===== src/rtl/etapa_fetch.sv =====
`timescale 1ns/1ps
// etapa_fetch: instruction-fetch stage plus IF/ID pipeline register.
// Keeps the fetch PC and issues one word read at a time over a req/ack/rvalid
// handshake. It registers each returned word with its PC for decode. A one-entry
// skid buffer absorbs decode stalls. EX redirects discard any in-flight fetch.
module etapa_fetch #(
  parameter logic [31:0] RESET_PC = 32'h0000_0000,
  parameter logic [31:0] NOP      = 32'h0000_0013
) (
  input  logic        clk,
  input  logic        rst,
  output logic        imem_req,
  output logic [31:0] imem_addr,
  input  logic        imem_ack,
  input  logic        imem_rvalid,
  input  logic [31:0] imem_rdata,
  input  logic        stall_id,
  input  logic        redirect,
  input  logic [31:0] redirect_pc,
  output logic [31:0] instruccion_id,
  output logic [31:0] pc_id,
  output logic        valid_id
);

  // REQ: request on the bus; WAIT: one request outstanding; FULL: skid occupied
  typedef enum logic [1:0] {
    S_REQ  = 2'd0,
    S_WAIT = 2'd1,
    S_FULL = 2'd2
  } state_t;

  localparam logic [31:0] RESET_PC_ALIGNED = RESET_PC & 32'hFFFF_FFFC;

  state_t      r_state, w_state_next;
  logic [31:0] r_fetch_pc, w_fetch_pc_next;
  logic [31:0] r_inflight_pc, w_inflight_pc_next;
  logic        r_kill, w_kill_next;
  logic [31:0] r_skid_instr, w_skid_instr_next;
  logic [31:0] r_skid_pc, w_skid_pc_next;
  logic [31:0] r_instr_id, w_instr_id_next;
  logic [31:0] r_pc_id, w_pc_id_next;
  logic        r_valid_id, w_valid_id_next;

  logic [31:0] w_redirect_target;
  logic        w_if_free;

  // Low address bits of the target are dropped so every fetch is word aligned
  assign w_redirect_target = redirect_pc & 32'hFFFF_FFFC;
  // IF/ID can take a new word when it is empty or being consumed this cycle
  assign w_if_free         = !r_valid_id || !stall_id;

  assign imem_req       = (r_state == S_REQ) && !rst;
  assign imem_addr      = r_fetch_pc;
  assign instruccion_id = r_instr_id;
  assign pc_id          = r_pc_id;
  assign valid_id       = r_valid_id;

  // Next-state and datapath update; redirect overrides everything including stall
  always_comb begin
    w_state_next       = r_state;
    w_fetch_pc_next    = r_fetch_pc;
    w_inflight_pc_next = r_inflight_pc;
    w_kill_next        = r_kill;
    w_skid_instr_next  = r_skid_instr;
    w_skid_pc_next     = r_skid_pc;
    w_instr_id_next    = r_instr_id;
    w_pc_id_next       = r_pc_id;
    w_valid_id_next    = r_valid_id;

    if (redirect) begin
      w_fetch_pc_next = w_redirect_target;
      w_valid_id_next = 1'b0;
      w_instr_id_next = NOP;
      case (r_state)
        S_REQ: begin
          // An accepted request must still be drained, so mark it dead
          if (imem_ack) begin
            w_state_next = S_WAIT;
            w_kill_next  = 1'b1;
          end else begin
            w_state_next = S_REQ;
          end
        end
        S_WAIT: begin
          if (imem_rvalid) begin
            w_state_next = S_REQ;
            w_kill_next  = 1'b0;
          end else begin
            w_state_next = S_WAIT;
            w_kill_next  = 1'b1;
          end
        end
        default: begin
          // Leaving FULL empties the skid buffer
          w_state_next = S_REQ;
        end
      endcase
    end else begin
      // Decode consumed the current entry and nothing replaces it
      if (!stall_id) begin
        w_valid_id_next = 1'b0;
      end
      case (r_state)
        S_REQ: begin
          if (imem_ack) begin
            w_inflight_pc_next = r_fetch_pc;
            w_fetch_pc_next    = r_fetch_pc + 32'd4;
            w_state_next       = S_WAIT;
          end
        end
        S_WAIT: begin
          if (imem_rvalid) begin
            if (r_kill) begin
              w_kill_next  = 1'b0;
              w_state_next = S_REQ;
            end else if (w_if_free) begin
              w_instr_id_next = imem_rdata;
              w_pc_id_next    = r_inflight_pc;
              w_valid_id_next = 1'b1;
              w_state_next    = S_REQ;
            end else begin
              w_skid_instr_next = imem_rdata;
              w_skid_pc_next    = r_inflight_pc;
              w_state_next      = S_FULL;
            end
          end
        end
        S_FULL: begin
          if (!stall_id) begin
            w_instr_id_next = r_skid_instr;
            w_pc_id_next    = r_skid_pc;
            w_valid_id_next = 1'b1;
            w_state_next    = S_REQ;
          end
        end
        default: begin
          w_state_next = S_REQ;
        end
      endcase
    end
  end

  // FSM state and fetch control registers
  always_ff @(posedge clk) begin
    if (rst) begin
      r_state       <= S_REQ;
      r_fetch_pc    <= RESET_PC_ALIGNED;
      r_inflight_pc <= 32'd0;
      r_kill        <= 1'b0;
    end else begin
      r_state       <= w_state_next;
      r_fetch_pc    <= w_fetch_pc_next;
      r_inflight_pc <= w_inflight_pc_next;
      r_kill        <= w_kill_next;
    end
  end

  // Skid buffer and IF/ID pipeline register
  always_ff @(posedge clk) begin
    if (rst) begin
      r_skid_instr <= 32'd0;
      r_skid_pc    <= 32'd0;
      r_instr_id   <= NOP;
      r_pc_id      <= 32'd0;
      r_valid_id   <= 1'b0;
    end else begin
      r_skid_instr <= w_skid_instr_next;
      r_skid_pc    <= w_skid_pc_next;
      r_instr_id   <= w_instr_id_next;
      r_pc_id      <= w_pc_id_next;
      r_valid_id   <= w_valid_id_next;
    end
  end

endmodule


===== config.mk =====
export PLATFORM = asap7
export DESIGN_NAME = etapa_fetch
export DESIGN_NICKNAME = d
export VERILOG_FILES = /design/src/rtl/etapa_fetch.sv
export SDC_FILE = /design/constraint.sdc
export NUM_CORES = 1
export LEC_CHECK = 0
export BUFFER_PORTS_ARGS = -buffer_cell BUFx2_ASAP7_75t_R
export CORE_MARGIN = 1
export CORE_UTILIZATION = 40
export CORNER = TC
export DETAILED_ROUTE_END_ITERATION = 8
export SLEW_MARGIN = 10
export SYNTH_ARGS = -nofsm -noshare
export SYNTH_HDL_FRONTEND = slang
export SYNTH_SLANG_ARGS = --single-unit

===== constraint.sdc =====
# times in ps, capacitances in fF
create_clock -name clk -period 850 [get_ports clk]
set_input_delay 42.5 -clock clk [delete_from_list [all_inputs] [get_ports clk]]
set_output_delay 42.5 -clock clk [all_outputs]
set_load 1 [all_outputs]

## Word-level counts from Yosys, hierarchy flattened

Cells that the tools add are included.

- Add/sub/neg operators: 1
- Equality and inequality tests: 10
- Multiplexer cells: 35
- Bitwise logic cells: 3
- Reductions and logical operators: 21

Operators with widths:

| cell | count |
|---|---|
| 32-bit 2-to-1 mux | 11 |
| 32-bit case mux with 2 select lines | 2 |
| 32-bit by 3-bit adder with 32-bit output (second input constant) | 1 |
| 1-bit 2-to-1 mux | 12 |
| 2-bit 2-to-1 mux | 6 |
| 3-bit inequality test (second input constant) | 4 |
| 2-bit nonzero test | 6 |
| 5-bit AND reduction | 2 |
| 2-bit inequality test (second input constant) | 4 |
| 2-bit case mux with 3 select lines | 1 |
| 3-bit AND reduction | 2 |
| 6-bit AND reduction | 1 |
| 1-bit case mux with 2 select lines | 2 |
| 2-bit case mux with 2 select lines | 1 |
| 2-bit AND reduction | 2 |
| 4-bit AND reduction | 1 |
| 1-bit logical NOT | 3 |
| 1-bit NOT | 3 |
| 2-bit by 1-bit == test with 1-bit output (second input constant) | 1 |
| 2-bit == test (second input constant) | 1 |
| 2-bit logical NOT | 1 |
| 2-bit OR reduction | 1 |
| 1-bit logical AND | 1 |
| 1-bit logical OR | 1 |

- Register bits: 196
- Input port bits: 70
- Output and inout bits: 98
- Logic and storage cells: 80

## Depth between registers and ports, before layout

Gate-level depths: netlist of run 1.

- Word-level depth: 7
- Mapped depth: 7
- Gate-level depth less buffers: 5

## Worst setup path before layout of run 1

No wires, ideal clock.

- Kind: register -> register
- Start: register r_state[1]
- End: register r_skid_instr[10]
- Setup time: 20.1 ps
- Arrival: 271.7 ps
- Required time: 829.9 ps
- Slack: 558.2 ps
- Stages on the path, launching flop included: 8
- Buffers on the path: 2
- Period minus slack after synthesis: 291.8 ps
- Cells stage by stage: DFFHQNx1 INVx2 OR4x1 OR2x2 BUFx3 BUFx2 NAND2x1 OA211x2

- Word-level cells in the longest chain between the ends: 2

RTL lines:

| what | line | text |
|---|---|---|
| from (decl) | 34 | `state_t r_state, w_state_next;` |
| from (signal assigned) | 151 | `r_state <= w_state_next;` |
| 2-bit by 1-bit == test with 1-bit output | 103 | `case (r_state)` |
| 5-bit AND reduction (no source line) | n/a |  |
| to (signal assigned) | 167 | `r_skid_instr <= w_skid_instr_next;` |
| to (decl) | 38 | `logic [31:0] r_skid_instr, w_skid_instr_next;` |

No other way between the ends.
A chain may end at the register's enable or synchronous reset.

## Worst setup path after layout of run 1

- Start: register r_state[1]
- End: register r_skid_pc[27]

- Word-level cells in the longest chain between the ends: 2

RTL lines:

| what | line | text |
|---|---|---|
| 2-bit by 1-bit == test with 1-bit output | 103 |  |
| 5-bit AND reduction (no source line) | n/a |  |
| to (signal assigned) | 168 | `r_skid_pc <= w_skid_pc_next;` |
| to (decl) | 39 | `logic [31:0] r_skid_pc, w_skid_pc_next;` |

No other way between the ends.

==> impl_metrics.json, run 1 <==
{
  "yosysWarnings": 1,
  "fin_tns_setup_ps": 0,
  "synth-main-ff-cell": "DFFHQNx1",
  "holdCritPathClass": "in2reg",
  "async_reset_ff_share_pct": 0,
  "synth_cell_types": 30,
  "port_buffers": 161,
  "required_ps": 920,
  "cts-root-buf": "BUFx4",
  "htreeDepth": 4,
  "first_pass_iters": 3,
  "hpwl_um": 1970,
  "finalNetCount": 1297,
  "relSlewSlack_pct": 16.8,
  "cpMaxStageDelayCell": "OR2x2",
  "routed_wl_um": 2990,
  "initial_utilization_pct": 40.4,
  "worst_setup_path_start_kind": "register",
  "dpl_worst_slack_ps": 357,
  "cp.arrival_ps": 572,
  "ys_ff_latch": 188,
  "powerDensity_nw_per_um2": 3660,
  "status": "complete, no violations",
  "via_count": 9782,
  "end_kind": "register",
  "cts.sinks": 188,
  "yosysSeqAreaShare_pct": 41.4,
  "cts_resized": 0,
  "cts_setup_buffers": 0,
  "postSynthCellCount": 1067,
  "cts_hold_buf": 61,
  "grt_pass1_wl_um": 4620,
  "worst_pin_slew_ps": 266,
  "max-cap-violations": 0,
  "dpl-instance-area_sq_um": 142,
  "core_area_sq_um": 328,
  "die_area_sq_um": 408,
  "clk_pin_slew_worst_paths_ps": 19,
  "wl_per_cell_um": 2.17,
  "m4_usage_pct": 2.54,
  "cts_buffers": 17,
  "cts.path.max_buffers": 2,
  "setup_viol": 0,
  "synth_area_leaders": "DFFHQNx1 41%, OA211x2 11%, NAND2x1 6.6%, AO21x1 6.1%, BUFx2 4.7%",
  "cts_tree": "done",
  "ios": 168,
  "die_y_um": 20.2,
  "grt_max_degree": 80,
  "leakagePower_nw": 148,
  "synth_top_area_cell": "DFFHQNx1",
  "setup_ws_ps": 348,
  "grt_pass1_vias": 8900,
  "clk_latency_ps": 86,
  "syn_avg_cell_area_sq_um": 0.124,
  "grt_setup_unrepaired": "false",
  "finalPower_mw": 0.557,
  "holdWs_ps": 5.56,
  "synth_top_area_share_pct": 41.4,
  "critical_path_class": "reg2reg",
  "place.gp.congestion": 0.541,
  "period_minus_slack_ps": 502,
  "drv_slew": 0,
  "finalHoldViolCount": 0,
  "synth_area_sq_um": 133,
  "stdcell_area_sq_um": 152,
  "max_freq_ghz": 1.99,
  "path_cells": "INVx2 > OR4x1 > OR2x2 > BUFx6f > NAND2x1 > OA211x2",
  "vdd_drop_max_mv": 1.27,
  "m3_usage_pct": 16.1,
  "fin_crit_sh_pct": 59.0,
  "drive_gt1_share_pct": 41.0,
  "grtUsageTotal_pct": 8.76,
  "die_x_um": 20.2,
  "skew_ps": 6.94,
  "syn_to_final_growth_pct": 15.0,
  "grt_use_m2_pct": 22.0,
  "path_max_fanout": 66,
  "viasPerCell": 7.12,
  "core.rowCount": 67,
  "grt.busiest_layer": "M2",
  "antenna_cells": 0,
  "overflow": 0,
  "drc": 0,
  "drt_iter0_drc": 299,
  "slowest_delay_ps": 109,
  "antenna_left": 0
}
## Yosys cell counts (all sizes together), types with 2 or more instances
cell type,instances
AOI21,32
OR5,11
AO32,4
OAI21,7
AO221,2
OA21,41
BUF,95
AO22,3
NOR2,7
DFFHQN,188
OR3,69
INV,134
OR2,10
NAND2,100
OA211,130
OR4,24
AO21,93
AND2,48
AND3,51
XNOR2,14
## area by class of cell
class | count | area, sq um
inverter | 134 | 5.90
clock inverter | 9 | 1.05
sequential | 188 | 54.8
tie | 4 | 0.175
fill | 1702 | 176
timing repair buffer | 233 | 17.2
tap | 134 | 3.91
clock buffer | 23 | 4.65
multi-input combinational | 649 | 64.6
## where the power goes
part / switching, mW / total [mW] / internal (mW) / leakage, nW
combinational: 0.0307 / 0.0604 / 0.0296 / 98.5
sequential: 0.00591 / 0.276 / 0.270 / 41.5
clock: 0.102 / 0.220 / 0.119 / 7.95
total: 0.138 / 0.557 / 0.419 / 148
## layer usage
metal  routed length, um  up-vias
M1                     -     3957
M2                  1290     5249
M3                  1360      470
M4                   235      106
M5                    97        0
M6                     0        0
M7                     0        -
## worst max-delay path, delay by kind of cell (launching register included)
kind	cells	cell delay [ps]
AOI/OAI and AO/OA	1	31
buffers and inverters	2	128
DFF	1	74
and+or+nand+nor	3	210
## final timing paths
check	startpoint	cells past startpoint	end	slack, ps
worst max-delay path	r_state[1]$_SDFFE_PP0P_	6	r_skid_pc[27]$_SDFFE_PP0P_	348
worst min-delay path	redirect_pc[14]	4	imem_addr[14]$_SDFFE_PP0P_	6
worst max register to register	r_state[1]$_SDFFE_PP0P_	6	r_skid_pc[27]$_SDFFE_PP0P_	348
worst min register to register	pc_id[18]$_SDFFE_PP0P_	2	pc_id[18]$_SDFFE_PP0P_	66
## cells by family (layout without fill, tap and decap cells)
group / Yosys count / count (layout) / share of synthesized area [%]
flops: 188 / 188 / 41.4
compound gates: 313 / 313 / 25.2
xor+xnor: 14 / 14 / 1.75
buf+inv: 229 / 399 / 9.82
simple gates: 322 / 322 / 21.8
other cells: 1 / 4 / 0.0330
## metrics by stage
| stage | cells | util [%] |
|---|---|---|
| after floorplan | 1070 | - |
| after global placement | 1279 | 43.3 |
| after detailed placement | 1279 | 43.3 |
| after CTS | 1372 | 46.4 |
| after global routing | 1374 | 46.4 |
| final | 1374 | 46.4 |
## cell usage in the layout, fill, tap and decap left out, types with 5 or more instances in the layout
master    synthesis  layout
AND2x2           48      48
AND3x1           51      51
AO21x1           93      93
AOI21x1          32      32
BUFx10            0      19
BUFx2            85     224
BUFx3             9       8
DFFHQNx1        188     188
INVx1           133     131
INVx5             0       5
NAND2x1         100     100
NOR2x1            7       7
OA211x2         130     130
OA21x2           41      41
OAI21x1           7       7
OR2x2            10      10
OR3x1            69      69
OR4x1            23      23
OR5x1            11      11
XNOR2x1           5       5
XNOR2x2           9       9
## sequential cells by signal, summed over array words and instances, names as in the netlist
name / count
r_skid_pc: 30
r_inflight_pc: 30
r_kill: 1
valid_id: 1
r_state: 2
instruccion_id: 32
pc_id: 30
r_skid_instr: 32
imem_addr: 30
Note: power is estimated with default switching activity, not from simulation.
==> run 2: changes to the inputs <==
Clock period 850 ps to 490 ps, I/O delays scaled along.
==> impl_metrics.json, run 2 (synthesis results as in run 1) <==
{
  "status": "complete, no violations",
  "antenna_cells": 0,
  "pwr-share-clk_pct": 40.9,
  "drv_slew": 0,
  "wl_per_cell_um": 2.11,
  "place.gp.congestion": 0.553,
  "core_area_sq_um": 328,
  "cts_buffers": 17,
  "initial_utilization_pct": 40.4,
  "final_common_cell": "BUFx2",
  "routed_wl_um": 3060,
  "period_minus_slack_ps": 396,
  "top_layer": "M5",
  "wl_m2_um": 1320,
  "via_count": 10200,
  "hp-start": "imem_rdata[26]",
  "critical_path_class": "reg2reg",
  "powerDensity_nw_per_um2": 6350,
  "dp.cells": 1287,
  "viasPerCell": 7.02,
  "required_ps": 563,
  "cts.path.max_buffers": 2,
  "skew_ps": 6.42,
  "clk_latency_ps": 87,
  "max_freq_ghz": 2.53,
  "cts_tree": "done",
  "slowest_delay_ps": 76,
  "finalPower_mw": 1.01,
  "die_area_sq_um": 408,
  "fin_tns_setup_ps": 0,
  "holdWs_ps": 3.21,
  "grt_pass1_vias": 9285,
  "stdcell_area_sq_um": 159,
  "p_sw_mw": 0.236,
  "core.rowCount": 67,
  "n_fill_cell": 1757,
  "vdd_drop_max_mv": 2.34,
  "r2r-start": "r_state[1]$_SDFFE_PP0P_",
  "leakagePower_nw": 156,
  "cp.arrival_ps": 468,
  "finalHoldViolCount": 0,
  "cts-root-buf": "BUFx4",
  "setup_ws_ps": 94.2,
  "grt_setup_unrepaired": "false",
  "timing.rr.end": "r_skid_pc[28]$_SDFFE_PP0P_",
  "wl_m3_um": 1380,
  "wl_m4_um": 261,
  "grt_max_degree": 80,
  "path_cells": "INVx2 > OR4x1 > OR2x2 > BUFx6f > NAND2x1 > OA211x2",
  "clk_pin_slew_worst_paths_ps": 20,
  "path_max_fanout": 37,
  "relSlewSlack_pct": 26.0,
  "p_seq_share_pct": 47.6,
  "utilization_pct": 48.3,
  "holdCritPathClass": "in2reg",
  "end_kind": "register",
  "hpwl_um": 2050,
  "die_x_um": 20.2,
  "finalNetCount": 1375,
  "cts.sinks": 188,
  "worst_pin_slew_ps": 237,
  "die_y_um": 20.2,
  "grt_pass1_wl_um": 4780,
  "drt_iter0_drc": 273,
  "first_pass_iters": 4,
  "port_buffers": 161,
  "max-cap-violations": 0,
  "final_cell_mix": "297 x BUFx2, 188 x DFFHQNx1, 131 x INVx1",
  "drc": 0,
  "overflow": 0,
  "dpl-instance-area_sq_um": 143,
  "ff2ff_setup_slack_ps": 94,
  "internal_power_mw": 0.770,
  "fin_crit_sh_pct": 80.8,
  "cts_resized": 0,
  "htreeDepth": 4,
  "rr_worst_depth": 6,
  "worst_setup_path_start_kind": "register",
  "fin_cells": 1452,
  "whs_endpoint": "r_skid_instr[26]$_SDFFE_PP0P_",
  "holdPathStages": 4,
  "ios": 168,
  "cpMaxStageDelayCell": "OR2x2",
  "syn_to_final_growth_pct": 19.7,
  "dpl_worst_slack_ps": 98.2,
  "swShare_pct": 23.5,
  "antenna_left": 0,
  "drive_gt1_share_pct": 44.5,
  "grtUsageTotal_pct": 9.05,
  "combPwrFrac_pct": 11.5,
  "setup_viol": 0
}
run 2: critical path, delay by kind of cell (launching register included):
family / cells / cell delay, ps
DFF: 1 / 75
and+or+nand+nor: 3 / 159
buffers and inverters: 2 / 97
AOI/OAI and AO/OA: 1 / 29
run 2: final cells by class:
type                            count  area, sq um  share of cell area [%]
Timing Repair Buffer              311         23.2                    14.6
Clock inverter                      4        0.379                   0.239
Multi-Input combinational cell    649         64.6                    40.7
Inverter                          134         5.90                    3.72
Sequential cell                   188         54.8                    34.6
Tap cell                          134         3.91                    2.46
Clock buffer                       28         5.66                    3.57
Tie cell                            4        0.175                   0.110
run 2: how the worst max path moves through the flow:
stage                                  from                            end  cells past startpoint
CTS                 r_state[1]$_SDFFE_PP0P_  r_skid_instr[17]$_SDFFE_PP0P_                      6
global placement    r_state[1]$_SDFFE_PP0P_  r_skid_instr[23]$_SDFFE_PP0P_                      6
global route        r_state[1]$_SDFFE_PP0P_     r_skid_pc[28]$_SDFFE_PP0P_                      6
detailed placement  r_state[1]$_SDFFE_PP0P_  r_skid_instr[27]$_SDFFE_PP0P_                      6
floorplan           r_state[1]$_SDFFE_PP0P_  r_skid_instr[10]$_SDFFE_PP0P_                      7
finish              r_state[1]$_SDFFE_PP0P_     r_skid_pc[28]$_SDFFE_PP0P_                      6
run 2: power groups by stage:
stage	logic, mW	registers [mW]	clock network, mW
5_1_grt	0.122	0.479	0.428
3_3_place_gp	0.0985	0.495	0
3_5_place_dp	0.0986	0.495	0
6_report	0.116	0.479	0.412
2_1_floorplan	0.0755	0.493	0
4_1_cts	0.116	0.479	0.417
run 2: what timing repair did:
item	4_1_cts	5_1_grt
setup buffers	0	0
hold endpoints to repair	98	4
hold buffers	129	4
run 2: layer usage:
metal	vias to the layer above	GRT usage [%]
M7	-	0
M1	4110	-
M2	5435	22.4
M4	121	2.88
M3	520	16.6
M6	0	0
M5	0	2.54
==> run 3: changes to the inputs <==
Clock period 490 ps to 340 ps, I/O delays scaled along.
==> impl_metrics.json, run 3 (synthesis results as in run 1) <==
{
  "skew_ps": 6.09,
  "fin_crit_sh_pct": 94.6,
  "leakagePower_nw": 166,
  "m4_usage_pct": 2.23,
  "endpoint": "imem_addr[27]$_SDFFE_PP0P_",
  "relSlewSlack_pct": 49.9,
  "end_kind": "register",
  "cts.path.max_buffers": 2,
  "antenna_cells": 0,
  "core_area_sq_um": 328,
  "die_y_um": 20.2,
  "critical_path_class": "reg2reg",
  "clk_latency_ps": 86,
  "required_ps": 420,
  "cts_tree": "done",
  "period_minus_slack_ps": 321,
  "status": "complete, no violations",
  "hpwl_um": 2070,
  "port_buffers": 161,
  "max_freq_ghz": 3.11,
  "ff2ff_setup_slack_ps": 19,
  "core.rowCount": 67,
  "finalHoldViolCount": 0,
  "cts-root-buf": "BUFx4",
  "die_x_um": 20.2,
  "m3_usage_pct": 18.4,
  "viasPerCell": 6.92,
  "cp.arrival_ps": 402,
  "ios": 168,
  "syn_to_final_growth_pct": 24.6,
  "cpMostUsedCell": "OR4x1",
  "setup_ws_ps": 18.5,
  "antenna_left": 0,
  "path_max_fanout": 10,
  "rr_worst_depth": 6,
  "worst_pin_slew_ps": 160,
  "cts_buffers": 17,
  "grt_pass1_wl_um": 4900,
  "grt_setup_unrepaired": "false",
  "powerDensity_nw_per_um2": 8790,
  "initial_utilization_pct": 40.4,
  "htreeDepth": 4,
  "timing.rr.end": "imem_addr[27]$_SDFFE_PP0P_",
  "vdd_drop_max_mv": 3.76,
  "grt_pass1_vias": 9805,
  "cts_hold_buf": 185,
  "drv_slew": 0,
  "path_cells": "OR5x1 > OR4x1 > OR4x1 > XNOR2x1 > AO22x2 > BUFx2",
  "cp-startpoint": "imem_addr[4]$_SDFFE_PP0P_",
  "grt_use_m2_pct": 22.1,
  "finalNetCount": 1459,
  "holdCritPathClass": "in2reg",
  "wl_per_cell_um": 2.06,
  "r2r-start": "imem_addr[4]$_SDFFE_PP0P_",
  "wl_m3_um": 1510,
  "cpMaxStageDelayCell": "OR5x1",
  "wl_m4_um": 230,
  "final_common_cell": "BUFx2",
  "overflow": 0,
  "first_pass_iters": 4,
  "fin_tns_setup_ps": 0,
  "grtUsageTotal_pct": 9.27,
  "dpl_worst_slack_ps": 31.9,
  "wl_m2_um": 1320,
  "grt_max_degree": 68,
  "cts_setup_buffers": 0,
  "cts.sinks": 188,
  "slowest_delay_ps": 80,
  "cts_resized": 0,
  "holdPathStages": 5,
  "clk_pin_slew_worst_paths_ps": 16,
  "max-cap-violations": 0,
  "place.gp.congestion": 0.544,
  "drive_gt1_share_pct": 47.6,
  "setup_viol": 0,
  "via_count": 10600,
  "drt_iter0_drc": 287,
  "worst_setup_path_start_kind": "register",
  "die_area_sq_um": 408,
  "grt.busiest_layer": "M2",
  "drc": 0,
  "routed_wl_um": 3160,
  "final_cell_mix": "365 x BUFx2, 188 x DFFHQNx1, 131 x INVx1"
}
run 3: changes by cell type in the layout (fill, tap and decap cells not counted), sizes merged:
cell | before | now
BUF | 339 | 422
INV | 138 | 135
run 3: how the worst min path moves through the flow:
stage                          startpoint                         endpoint  slack [ps]
after detailed placement  redirect_pc[30]       imem_addr[30]$_SDFFE_PP0P_          41
after CTS                   imem_rdata[9]   instruccion_id[9]$_SDFFE_PP0P_        0.07
after global routing       imem_rdata[12]  instruccion_id[12]$_SDFFE_PP0P_        -0.1
after global placement    redirect_pc[30]       imem_addr[30]$_SDFFE_PP0P_          42
final                      redirect_pc[3]        imem_addr[3]$_SDFFE_PP0P_           4
after floorplan           redirect_pc[25]       imem_addr[25]$_SDFFE_PP0P_          24
run 3: power by group:
group / total [mW] / internal, mW / switching (mW)
clock: 0.581 / 0.348 / 0.233
combinational: 0.179 / 0.0933 / 0.0858
sequential: 0.690 / 0.677 / 0.0132
run 3: final cells by class:
type / count / area (sq um)
fill: 1810 / 163
multi-input combinational: 649 / 64.6
sequential: 188 / 54.8
timing repair buffer: 395 / 29.9
inverter: 134 / 5.90
clock buffer: 27 / 5.67
tap: 134 / 3.91
tie: 4 / 0.175
clock inverter: 1 / 0.102
run 3: through the flow:
stage | utilization (%) | hold slack (ps) | power, mW | cell area, sq um | instances
after floorplan | - | 24.0 | 0.819 | 133 | 1070
after global placement | 44.1 | 41.6 | 0.859 | 145 | 1302
after detailed placement | 44.1 | 41.5 | 0.859 | 145 | 1302
after CTS | 49.9 | 0.0702 | 1.46 | 164 | 1515
after global routing | 50.3 | -0.127 | 1.48 | 165 | 1532
final | 50.3 | 4.45 | 1.45 | 165 | 1532
run 3: critical path: cells and delay by family (launching register included):
family	cells	cell delay, ps
buffers and inverters	1	19
and+or+nand+nor	3	184
xor gates and xnor gates	1	23
AOI/OAI and AO/OA	1	26
DFF	1	63
run 3: metal layers:
metal,up-vias,share of wire [%]
M1,4273,-
M2,5708,42
M3,513,48
M4,114,7.3
M5,0,3.2
M6,0,0
M7,-,0
